**src/rtl/jedro_1_csr_exec.sv**
```systemverilog
// jedro_1 CSR execution unit: read-modify-write sequencer
// sitting between decode and the CSR register file.
module jedro_1_csr_exec #(
  parameter int DATA_WIDTH     = 32,
  parameter int CSR_ADDR_WIDTH = 12,
  parameter int REG_ADDR_WIDTH = 5
) (
  input  logic                      clk_i,
  input  logic                      rst_i,
  input  logic                      req_valid_i,
  output logic                      req_ready_o,
  input  logic [2:0]                req_funct3_i,
  input  logic [CSR_ADDR_WIDTH-1:0] req_csr_addr_i,
  input  logic [REG_ADDR_WIDTH-1:0] req_rs1_addr_i,
  input  logic [DATA_WIDTH-1:0]     req_rs1_data_i,
  input  logic [REG_ADDR_WIDTH-1:0] req_rd_addr_i,
  output logic [CSR_ADDR_WIDTH-1:0] csr_addr_o,
  output logic [DATA_WIDTH-1:0]     csr_data_o,
  output logic                      csr_we_o,
  input  logic [DATA_WIDTH-1:0]     csr_data_i,
  output logic                      rsp_valid_o,
  input  logic                      rsp_ready_i,
  output logic [REG_ADDR_WIDTH-1:0] rsp_rd_addr_o,
  output logic [DATA_WIDTH-1:0]     rsp_rd_data_o,
  output logic                      rsp_rd_we_o,
  output logic                      rsp_illegal_o
);

  typedef enum logic [1:0] {
    IDLE,
    READ,
    WRITE,
    RESP
  } state_e;

  state_e state_q, state_d;

  logic [2:0]                funct3_q;
  logic [REG_ADDR_WIDTH-1:0] rs1_addr_q;
  logic [DATA_WIDTH-1:0]     rs1_data_q;
  logic [REG_ADDR_WIDTH-1:0] rd_q;
  logic [CSR_ADDR_WIDTH-1:0] csr_addr_q;

  logic [REG_ADDR_WIDTH-1:0] rsp_rd_addr_q;
  logic [DATA_WIDTH-1:0]     rsp_rd_data_q;
  logic                      rsp_rd_we_q;
  logic                      rsp_illegal_q;

  logic                  accept;
  logic                  wr_en;
  logic                  illegal;
  logic                  read_only;
  logic [DATA_WIDTH-1:0] src;
  logic [DATA_WIDTH-1:0] new_val;

  assign accept    = (state_q == IDLE) && req_valid_i;
  assign read_only = &csr_addr_q[CSR_ADDR_WIDTH-1 -: 2];

  // Operand selection, write-enable and legality decode
  always_comb begin
    src     = funct3_q[2]
            ? {{(DATA_WIDTH-REG_ADDR_WIDTH){1'b0}}, rs1_addr_q}
            : rs1_data_q;
    wr_en   = (funct3_q[1:0] == 2'b01) || (rs1_addr_q != '0);
    illegal = (funct3_q[1:0] == 2'b00) || (wr_en && read_only);
    new_val = src;
    unique case (funct3_q[1:0])
      2'b10:   new_val = csr_data_i | src;
      2'b11:   new_val = csr_data_i & ~src;
      default: new_val = src;
    endcase
  end

  // Next state and state-decoded outputs
  always_comb begin
    state_d     = state_q;
    req_ready_o = 1'b0;
    csr_we_o    = 1'b0;
    csr_data_o  = '0;
    rsp_valid_o = 1'b0;
    unique case (state_q)
      IDLE: begin
        req_ready_o = 1'b1;
        if (req_valid_i) state_d = READ;
      end
      READ: begin
        state_d = WRITE;
      end
      WRITE: begin
        csr_data_o = new_val;
        csr_we_o   = wr_en && !illegal;
        state_d    = RESP;
      end
      RESP: begin
        rsp_valid_o = 1'b1;
        if (rsp_ready_i) state_d = IDLE;
      end
      default: state_d = IDLE;
    endcase
  end

  // State register
  always_ff @(posedge clk_i or posedge rst_i) begin
    if (rst_i) state_q <= IDLE;
    else       state_q <= state_d;
  end

  // Request capture; the CSR address also drives the file port
  always_ff @(posedge clk_i or posedge rst_i) begin
    if (rst_i) begin
      funct3_q   <= '0;
      rs1_addr_q <= '0;
      rs1_data_q <= '0;
      rd_q       <= '0;
      csr_addr_q <= '0;
    end else if (accept) begin
      funct3_q   <= req_funct3_i;
      rs1_addr_q <= req_rs1_addr_i;
      rs1_data_q <= req_rs1_data_i;
      rd_q       <= req_rd_addr_i;
      csr_addr_q <= req_csr_addr_i;
    end
  end

  // Response latch at the end of WRITE, held through RESP
  always_ff @(posedge clk_i or posedge rst_i) begin
    if (rst_i) begin
      rsp_rd_addr_q <= '0;
      rsp_rd_data_q <= '0;
      rsp_rd_we_q   <= 1'b0;
      rsp_illegal_q <= 1'b0;
    end else if (state_q == WRITE) begin
      rsp_rd_addr_q <= rd_q;
      rsp_rd_data_q <= csr_data_i;
      rsp_rd_we_q   <= (rd_q != '0) && !illegal;
      rsp_illegal_q <= illegal;
    end
  end

  assign csr_addr_o    = csr_addr_q;
  assign rsp_rd_addr_o = rsp_rd_addr_q;
  assign rsp_rd_data_o = rsp_rd_data_q;
  assign rsp_rd_we_o   = rsp_rd_we_q;
  assign rsp_illegal_o = rsp_illegal_q;

endmodule

```
**config.mk**
```make
export PLATFORM = asap7
export DESIGN_NAME = jedro_1_csr_exec
export DESIGN_NICKNAME = d
export VERILOG_FILES = /design/src/rtl/jedro_1_csr_exec.sv
export SDC_FILE = /design/constraint.sdc
export NUM_CORES = 1
export LEC_CHECK = 0
export ABC_AREA = 0
export BUFFER_PORTS_ARGS = -buffer_cell BUFx4_ASAP7_75t_R
export CAP_MARGIN = 20
export CORE_ASPECT_RATIO = 1.4
export CORE_MARGIN = 0.75
export CORE_UTILIZATION = 57
export CORNER = BC
export CTS_CLUSTER_DIAMETER = 15
export DETAILED_ROUTE_END_ITERATION = 16
export PLACE_DENSITY = 0.91
export SYNTH_ARGS = -nofsm -noshare
export SYNTH_HDL_FRONTEND = slang
export SYNTH_SLANG_ARGS = --single-unit
export TNS_END_PERCENT = 30
```
**constraint.sdc**
```tcl
# times in ps, capacitances in fF
create_clock -name clk_i -period 530 [get_ports clk_i]
set_input_delay 106 -clock clk_i [delete_from_list [all_inputs] [get_ports clk_i]]
set_output_delay 106 -clock clk_i [all_outputs]
set_load 2 [all_outputs]
```
==> results of run 1 <==
-- area by class of cell --
cell class	count	area [µm²]
clock inverter	3	0.233
clock buffer	13	1.63
sequential	98	37.1
inverter	89	3.94
timing repair buffer	182	18.5
fill	622	29.2
multi-input combinational	307	30.0
tie	98	4.29
tap	98	2.86
-- flip-flops by register name (all words and copies together), names as in the netlist --
name           count
rsp_rd_we_o        1
rs1_data_q        32
csr_addr_o        12
rs1_addr_q         5
rsp_rd_data_o     32
funct3_q           3
rsp_rd_addr_o      5
rd_q               5
state_q            2
rsp_illegal_o      1
-- layer usage --
layer  share of wire, %  wire length (µm)  vias to the layer above
M1                    -                 -                     2192
M2                   28               469                     3098
M3                   54               912                      466
M4                   12               205                      118
M5                  6.8               115                        0
M6                    0                 0                        0
M7                    0                 0                        -
-- per-stage QoR --
stage | area [µm²] | hold WS (ps)
after floorplan | 78.9 | 37.4
after global placement | 96.8 | 39.1
after detailed placement | 96.8 | 39.3
after CTS | 98.7 | 39.3
after global routing | 98.7 | 40.6
final | 98.7 | 39.8
-- logic make-up (layout without fill, tap and decap cells) --
kind of cell    after synthesis  after routing  synth area share [%]
other cells                   1             98                0.0586
buf+inv                     133            287                  9.94
flops                        98             98                  49.8
compound gates              212            212                  28.9
simple gates                 95             95                  11.3
-- synth_stat cells (all sizes together) --
master,count
AND2,7
AND3,28
AND4,1
AND5,1
AO21,48
AOI21,1
BUF,44
DFFASRHQN,98
INV,89
NAND2,21
NOR2,3
OA21,122
OA211,34
OAI21,6
OAI22,1
OR2,2
OR3,32
TIEHI,1
-- path summary, 6_finish.rpt --
kind | slack (ps) | cells after the start | to
max | 146 | 4 | csr_data_o[25]
min | 40 | 1 | rsp_rd_we_o
max reg2reg | 228 | 4 | rd_q[1]
min reg2reg | 40 | 1 | rsp_rd_we_o
max in group asynchronous | 321 | 3 | rs1_data_q[29]
min in group asynchronous | 88 | 2 | rd_q[0]
-- worst max-delay path, stage by stage, from the launching register on --
cell,delay (ps)
DFFASRHQNx1,59
AND2x2,72
BUFx3,46
OA21x2,21
BUFx4,18
-- power breakdown --
| part | internal (W) | leakage, nW | switching, W |
|---|---|---|---|
| sequential | 0.000498 | 12.0 | 0.0000747 |
| clock | 0.0000800 | 1.50 | 0.0000912 |
| combinational | 0.000565 | 37.9 | 0.000452 |
| total | 0.00114 | 51.4 | 0.000618 |
==> impl_metrics.py, run 1 <==
metrics = {
    "run_status": {
        "outcome": "completed",
    },
    "logic_synthesis": {
        "ys_ff_latch": 98,
        "yosys.area.top_type": "DFFASRHQNx1",
        "yosys_warnings": 1,
        "synth.area.top_cells": "DFFASRHQNx1, OA21x2, AO21x1",
        "syn_area_um2": 74.7,
        "synth.avg_cell_area_um2": 0.139,
        "synth_top_area_share_pct": 49.8,
        "synth_cell_types": 24,
        "ys_seq_area_share_pct": 49.8,
        "netlist_instances": 539,
    },
    "clock_tree": {
        "cts_tree": "done",
        "cts_inserted_buffers": 9,
        "cts_setup_buffers": 0,
        "numClockSinks": 98,
        "cts.hold.buffers_added": 0,
        "clk_path_buf_depth": 2,
        "cts-root-buf": "BUFx4",
        "clk_latency_ps": 49,
        "cts_resized": 0,
        "cts.htree.levels": 3,
        "clkTransAtPathRegs_ps": 20,
    },
    "finish": {
        "area_growth_pct": 32.1,
        "fin_util_pct": 77.2,
        "instances_no_fill": 888,
        "final_common_cell": "BUFx4",
        "antennaDiodeCount": 0,
        "drive_above_1_share_pct": 46.5,
        "nets": 878,
        "most-common-layout-cells": "BUFx4, OA21x2, DFFASRHQNx1, TIEHIx1, INVx1",
    },
    "worst_hold_path": {
        "hp-start": "rsp_rd_we_o",
        "hold_path_class": "flop to flop",
    },
    "detailed_routing": {
        "drt_iter0_drc": 76,
        "drtAntennaViolNets": 0,
        "num_vias": 5874,
        "first_pass_iters": 4,
        "routedWlPerCell_um": 1.92,
        "vias_per_cell": 6.61,
        "drc_errors": 0,
        "wirelength_mm": 1.70,
    },
    "pwr": {
        "ir_drop_v": 0.00492,
        "total_power_w": 0.00176,
        "power_density_mw_per_mm2": 17800,
        "p_leak_nw": 51.4,
    },
    "critical_path": {
        "path_max_fanout": 56,
        "start_kind": "flop",
        "r2r_start": "state_q[1]",
        "setup.worst_path.start": "state_q[0]",
        "critPathCaptureType": "output pin",
        "crit_arrival_ps": 278,
        "required_ps": 424,
        "worst-setup-path-type": "flop to output pin",
    },
    "floorplan": {
        "die-area_um2": 168,
        "rows": 49,
        "die_w_um": 11.2,
        "core-area_um2": 128,
        "initial_core_util_pct": 58.4,
        "num_io_pins": 179,
        "die_y_um": 15.0,
    },
    "placement": {
        "dpl.hpwl_mm": 1.25,
        "gp_congestion": 0.607,
        "place_ws_ps": 208,
        "io_buffers": 178,
        "placed_cells": 872,
    },
    "run": {
        "drv_cap": 0,
    },
    "sta": {
        "report.final.hold_viol_count": 0,
        "fin_crit_sh_pct": 72.5,
        "worst_pin_slew_ps": 221,
        "period_needed_ps": 384,
        "fin_ws_ps": 146,
        "relSlewSlack_pct": 30.8,
        "setup_viol": 0,
        "fmax_mhz": 2600,
        "fin_tns_setup_ps": 0,
        "fin_worst_skew_ps": 3.32,
        "grt_setup_unrepaired": "false",
        "slew_viol_final": 0,
    },
    "global_route": {
        "grt_use_m4_pct": 3.46,
        "grt_util_m2_pct": 24.3,
        "grt.overflow.total": 0,
        "use_m3_pct": 27.8,
        "grtUsageTotal_pct": 12.6,
        "grt_pass1_wl_mm": 2.71,
        "gr-max-usage-layer": "M3",
        "grt_start_max_net_pins": 73,
        "grt_pass1_vias": 5790,
    },
}
(Power assumes the default switching activity.)
==> run 2: changes to the inputs <==
--- a/config.mk
+++ b/config.mk
@@ -10,11 +10,11 @@
 export CAP_MARGIN = 20
 export CORE_ASPECT_RATIO = 1.4
 export CORE_MARGIN = 0.75
-export CORE_UTILIZATION = 57
+export CORE_UTILIZATION = 53
 export CORNER = BC
 export CTS_CLUSTER_DIAMETER = 15
 export DETAILED_ROUTE_END_ITERATION = 16
-export PLACE_DENSITY = 0.91
+export PLACE_DENSITY = 0.86
 export SYNTH_ARGS = -nofsm -noshare
 export SYNTH_HDL_FRONTEND = slang
 export SYNTH_SLANG_ARGS = --single-unit
==> constraint.sdc (replaced) <==
# times in ps, capacitances in fF
create_clock -name clk_i -period 380 [get_ports clk_i]
set_input_delay 76 -clock clk_i [delete_from_list [all_inputs] [get_ports clk_i]]
set_output_delay 76 -clock clk_i [all_outputs]
set_load 2 [all_outputs]
==> impl_metrics.py, run 2 (synthesized netlist as in run 1, its figures left out) <==
metrics = {
    "finish": {
        "regArea_um2": 37.1,
        "antennaDiodeCount": 0,
        "final_common_cell": "BUFx4",
        "nets": 882,
        "instances_no_fill": 896,
        "multi_input_area_um2": 30.0,
        "fin_util_pct": 72.0,
        "most-common-layout-cells": "BUFx4, OA21x2, DFFASRHQNx1, TIEHIx1, INVx1",
        "drive_above_1_share_pct": 46.7,
        "fillerInstances": 707,
        "area_growth_pct": 32.7,
    },
    "run_status": {
        "outcome": "completed",
    },
    "sta": {
        "fin_crit_sh_pct": 86.7,
        "fin_worst_skew_ps": 3.30,
        "period_needed_ps": 329,
        "grt_setup_unrepaired": "false",
        "worst_pin_slew_ps": 177,
        "slew_viol_final": 0,
        "report.final.hold_viol_count": 0,
        "whs_ps": 40.3,
        "fin_tns_setup_ps": 0,
        "fmax_mhz": 3040,
        "setup_viol": 0,
        "relSlewSlack_pct": 44.6,
    },
    "floorplan": {
        "die_w_um": 11.5,
        "initial_core_util_pct": 54.3,
        "num_io_pins": 179,
        "die_y_um": 15.5,
        "core-area_um2": 138,
        "rows": 51,
        "die-area_um2": 179,
    },
    "placement": {
        "gp_congestion": 0.599,
        "io_buffers": 178,
        "placed_cells": 880,
        "dpl.hpwl_mm": 1.29,
    },
    "critical_path": {
        "path_max_fanout": 30,
        "required_ps": 304,
        "crit_arrival_ps": 253,
        "start_kind": "flop",
        "critPathCaptureType": "output pin",
        "worst-setup-path-type": "flop to output pin",
    },
    "clock_tree": {
        "cts.htree.levels": 3,
        "clk_path_buf_depth": 2,
        "clkTransAtPathRegs_ps": 21,
        "numClockSinks": 98,
        "cts.hold.buffers_added": 0,
        "cts_resized": 0,
        "clk_latency_ps": 49,
        "cts_inserted_buffers": 9,
        "cts_tree": "done",
        "cts-root-buf": "BUFx4",
        "cts_setup_buffers": 0,
    },
    "worst_hold_path": {
        "hold_path_class": "flop to flop",
    },
    "run": {
        "drv_cap": 0,
    },
    "pwr": {
        "ir_drop_v": 0.00744,
        "power_density_mw_per_mm2": 24600,
        "p_leak_nw": 51.8,
    },
    "detailed_routing": {
        "drc_errors": 0,
        "drt_iter0_drc": 131,
        "first_pass_iters": 4,
        "vias_per_cell": 6.61,
        "num_vias": 5920,
        "wirelength_mm": 1.71,
        "drtAntennaViolNets": 0,
        "routedWlPerCell_um": 1.91,
    },
    "global_route": {
        "grt_pass1_wl_mm": 2.72,
        "grt_start_max_net_pins": 47,
        "grtUsageTotal_pct": 11.7,
        "grt.overflow.total": 0,
        "grt_pass1_vias": 5800,
    },
}
-- run 2: cell count changes in the layout (fill, tap and decap cells not counted), sizes merged --
cell | before | now
INV | 92 | 93
BUF | 195 | 198
-- run 2: per-layer routing --
| layer | wire [µm] | GRT usage [%] | share of wire [%] |
|---|---|---|---|
| M5 | 108 | 5.18 | 6.3 |
| M4 | 184 | 2.97 | 11 |
| M2 | 513 | 22.8 | 30 |
| M7 | 0 | 0 | 0 |
| M6 | 0 | 0 | 0 |
| M3 | 902 | 26.0 | 53 |
-- run 2: final timing paths --
kind                                    end  slack [ps]   startpoint  cells past startpoint
setup reg to reg              rs1_addr_q[4]         111   state_q[1]                      5
hold reg to reg                 rsp_rd_we_o          40  rsp_rd_we_o                      1
setup / recovery                   csr_we_o          51  funct3_q[1]                      5
max in group asynchronous  rsp_rd_data_o[2]         231        rst_i                      3
min in group asynchronous  rsp_rd_addr_o[3]          60        rst_i                      2
hold / removal                  rsp_rd_we_o          40  rsp_rd_we_o                      1
-- run 2: metrics by stage --
step | setup slack (ps) | area, µm² | total power (W)
after detailed placement | 110 | 97.4 | 0.00223
final | 50.7 | 99.1 | 0.00244
after CTS | 55.1 | 99.1 | 0.00244
after global routing | 42.1 | 99.1 | 0.00251
after floorplan | 124 | 78.9 | 0.00186
after global placement | 113 | 97.4 | 0.00220
-- run 2: area by class of cell --
class,count,area share [%]
clock buffers,12,1.35
tie cells,98,4.33
inverters,89,3.97
well taps,102,3.00
repair buffers,186,19.2
multi-input cells,307,30.3
flip-flops and latches,98,37.5
clock inverters,4,0.309
-- run 2: critical path: stages (launching register included) --
cell         delay (ps)
DFFASRHQNx1          68
INVx2                37
OA211x2              41
OAI21x1              17
NOR2x1               11
BUFx4                20
-- run 2: power by group --
part / internal [W] / switching (W)
Sequential: 0.000694 / 0.000102
Clock: 0.0000896 / 0.000129
Combinational: 0.000788 / 0.000632
Total: 0.00157 / 0.000863
==> run 3: changes to the inputs <==
--- a/config.mk
+++ b/config.mk
@@ -14,7 +14,7 @@
 export CORNER = BC
 export CTS_CLUSTER_DIAMETER = 15
 export DETAILED_ROUTE_END_ITERATION = 16
-export PLACE_DENSITY = 0.86
+export PLACE_DENSITY_LB_ADDON = 0.08
 export SYNTH_ARGS = -nofsm -noshare
 export SYNTH_HDL_FRONTEND = slang
 export SYNTH_SLANG_ARGS = --single-unit
==> impl_metrics.py, run 3 (synthesized netlist as in run 1, its figures left out) <==
metrics = {
    "sta": {
        "fin_crit_sh_pct": 84.9,
        "slew_viol_final": 0,
        "relSlewSlack_pct": 42.5,
        "fin_ws_ps": 57.3,
        "whs_ps": 39.6,
        "fmax_mhz": 3100,
        "fin_tns_setup_ps": 0,
        "fin_worst_skew_ps": 3.04,
        "period_needed_ps": 323,
        "grt_setup_unrepaired": "false",
        "setup_viol": 0,
        "report.final.hold_viol_count": 0,
        "worst_pin_slew_ps": 184,
    },
    "detailed_routing": {
        "vias_per_cell": 6.53,
        "dr_wl_m4_um": 181,
        "wl_m2_um": 520,
        "first_pass_iters": 4,
        "wl_m3_um": 910,
        "drtAntennaViolNets": 0,
        "wirelength_mm": 1.72,
        "num_vias": 5841,
        "drt_iter0_drc": 98,
        "routedWlPerCell_um": 1.92,
        "drc_errors": 0,
    },
    "clock_tree": {
        "clkTransAtPathRegs_ps": 20,
        "cts_inserted_buffers": 9,
        "clk_path_buf_depth": 2,
        "clk_latency_ps": 49,
        "cts.htree.levels": 3,
        "cts.hold.buffers_added": 0,
        "cts_tree": "done",
        "cts_resized": 0,
        "cts_setup_buffers": 0,
        "cts-root-buf": "BUFx4",
        "numClockSinks": 98,
    },
    "pwr": {
        "power_density_mw_per_mm2": 24700,
        "p_leak_nw": 51.8,
        "ir_drop_v": 0.00710,
    },
    "global_route": {
        "grt.overflow.total": 0,
        "grt_start_max_net_pins": 53,
        "grt_pass1_wl_mm": 2.74,
        "grt_pass1_vias": 5833,
        "grtUsageTotal_pct": 11.8,
    },
    "floorplan": {
        "num_io_pins": 179,
        "die-area_um2": 179,
        "die_y_um": 15.5,
        "initial_core_util_pct": 54.3,
        "die_w_um": 11.5,
        "rows": 51,
        "core-area_um2": 138,
    },
    "critical_path": {
        "slowest_stage": "AND2x2",
        "crit_arrival_ps": 247,
        "cp_top_family": "simple AND/OR/NAND/NOR gates",
        "critPathCaptureType": "output pin",
        "crit_chain": "AND2x2 > BUFx3 > OA21x2 > BUFx4",
        "path_max_fanout": 45,
        "worst_path_largest_cell_delay_ps": 65,
        "worst-setup-path-type": "flop to output pin",
        "required_ps": 304,
        "start_kind": "flop",
        "path_buf_inv": 2,
    },
    "run_status": {
        "outcome": "completed",
    },
    "finish": {
        "final_common_cell": "BUFx4",
        "area_growth_pct": 32.7,
        "drive_above_1_share_pct": 46.7,
        "nets": 881,
        "most-common-layout-cells": "BUFx4, OA21x2, DFFASRHQNx1, TIEHIx1, INVx1",
        "antennaDiodeCount": 0,
    },
    "placement": {
        "gp_congestion": 0.594,
        "place_ws_ps": 109,
        "dpl.hpwl_mm": 1.27,
        "io_buffers": 178,
    },
    "run": {
        "drv_cap": 0,
    },
    "worst_hold_path": {
        "hold_path_class": "flop to flop",
    },
}
==> run 3: cell count changes in the layout (fill, tap and decap cells not counted), sizes merged <==
cell  previous run  this run
INV             93        92
==> run 3: worst reg2reg max path, stage delays in order (launching register included) <==
cell and delay, ps:
DFFASRHQNx1 45, BUFx3 39, AND2x4 49, NAND2x2 53, BUFx6f 36, OA21x2 43
==> run 3: power breakdown <==
part / leakage (nW) / switching [W] / internal, W / total, W
combinational: 38.4 / 0.000634 / 0.000790 / 0.00142
clock: 1.36 / 0.000127 / 0.000100 / 0.000228
sequential: 12.0 / 0.000104 / 0.000694 / 0.000798
==> run 3: path summary, 6_finish.rpt <==
| kind | startpoint | endpoint | slack (ps) | depth (start not counted) |
|---|---|---|---|---|
| hold reg to reg | rsp_rd_we_o | rsp_rd_we_o | 40 | 1 |
| setup / recovery | state_q[0] | csr_data_o[6] | 57 | 4 |
| setup reg to reg | state_q[1] | rs1_data_q[29] | 104 | 5 |
| hold / removal | rsp_rd_we_o | rsp_rd_we_o | 40 | 1 |
| min in group asynchronous | rst_i | rd_q[0] | 57 | 2 |
| max in group asynchronous | rst_i | rs1_addr_q[0] | 239 | 3 |
==> run 3: layout make-up <==
type	instances	area (µm²)
clock buffer	13	1.52
clock inverter	3	0.248
fill	743	38.4
inverter	89	3.94
multi-input combinational	307	30.0
sequential	98	37.1
tap	102	2.97
tie	98	4.29
timing repair buffer	185	19.0
==> run 3: routing by layer <==
metal,share of wire [%],vias up,global-route usage [%]
M1,-,2198,-
M2,30,3106,22.6
M3,53,424,26.4
M4,11,109,3.72
M5,5.7,2,4.68
M6,0,2,0
M7,0.23,-,0
==> run 3: per-stage QoR <==
step	cell area (µm²)	std cells	total power (W)	utilization, %
after floorplan	78.9	636	0.00186	-
after global placement	97.4	879	0.00221	70.8
after detailed placement	97.4	879	0.00223	70.8
after CTS	99.1	895	0.00245	72.1
after global routing	99.1	895	0.00253	72.1
final	99.1	895	0.00245	72.1
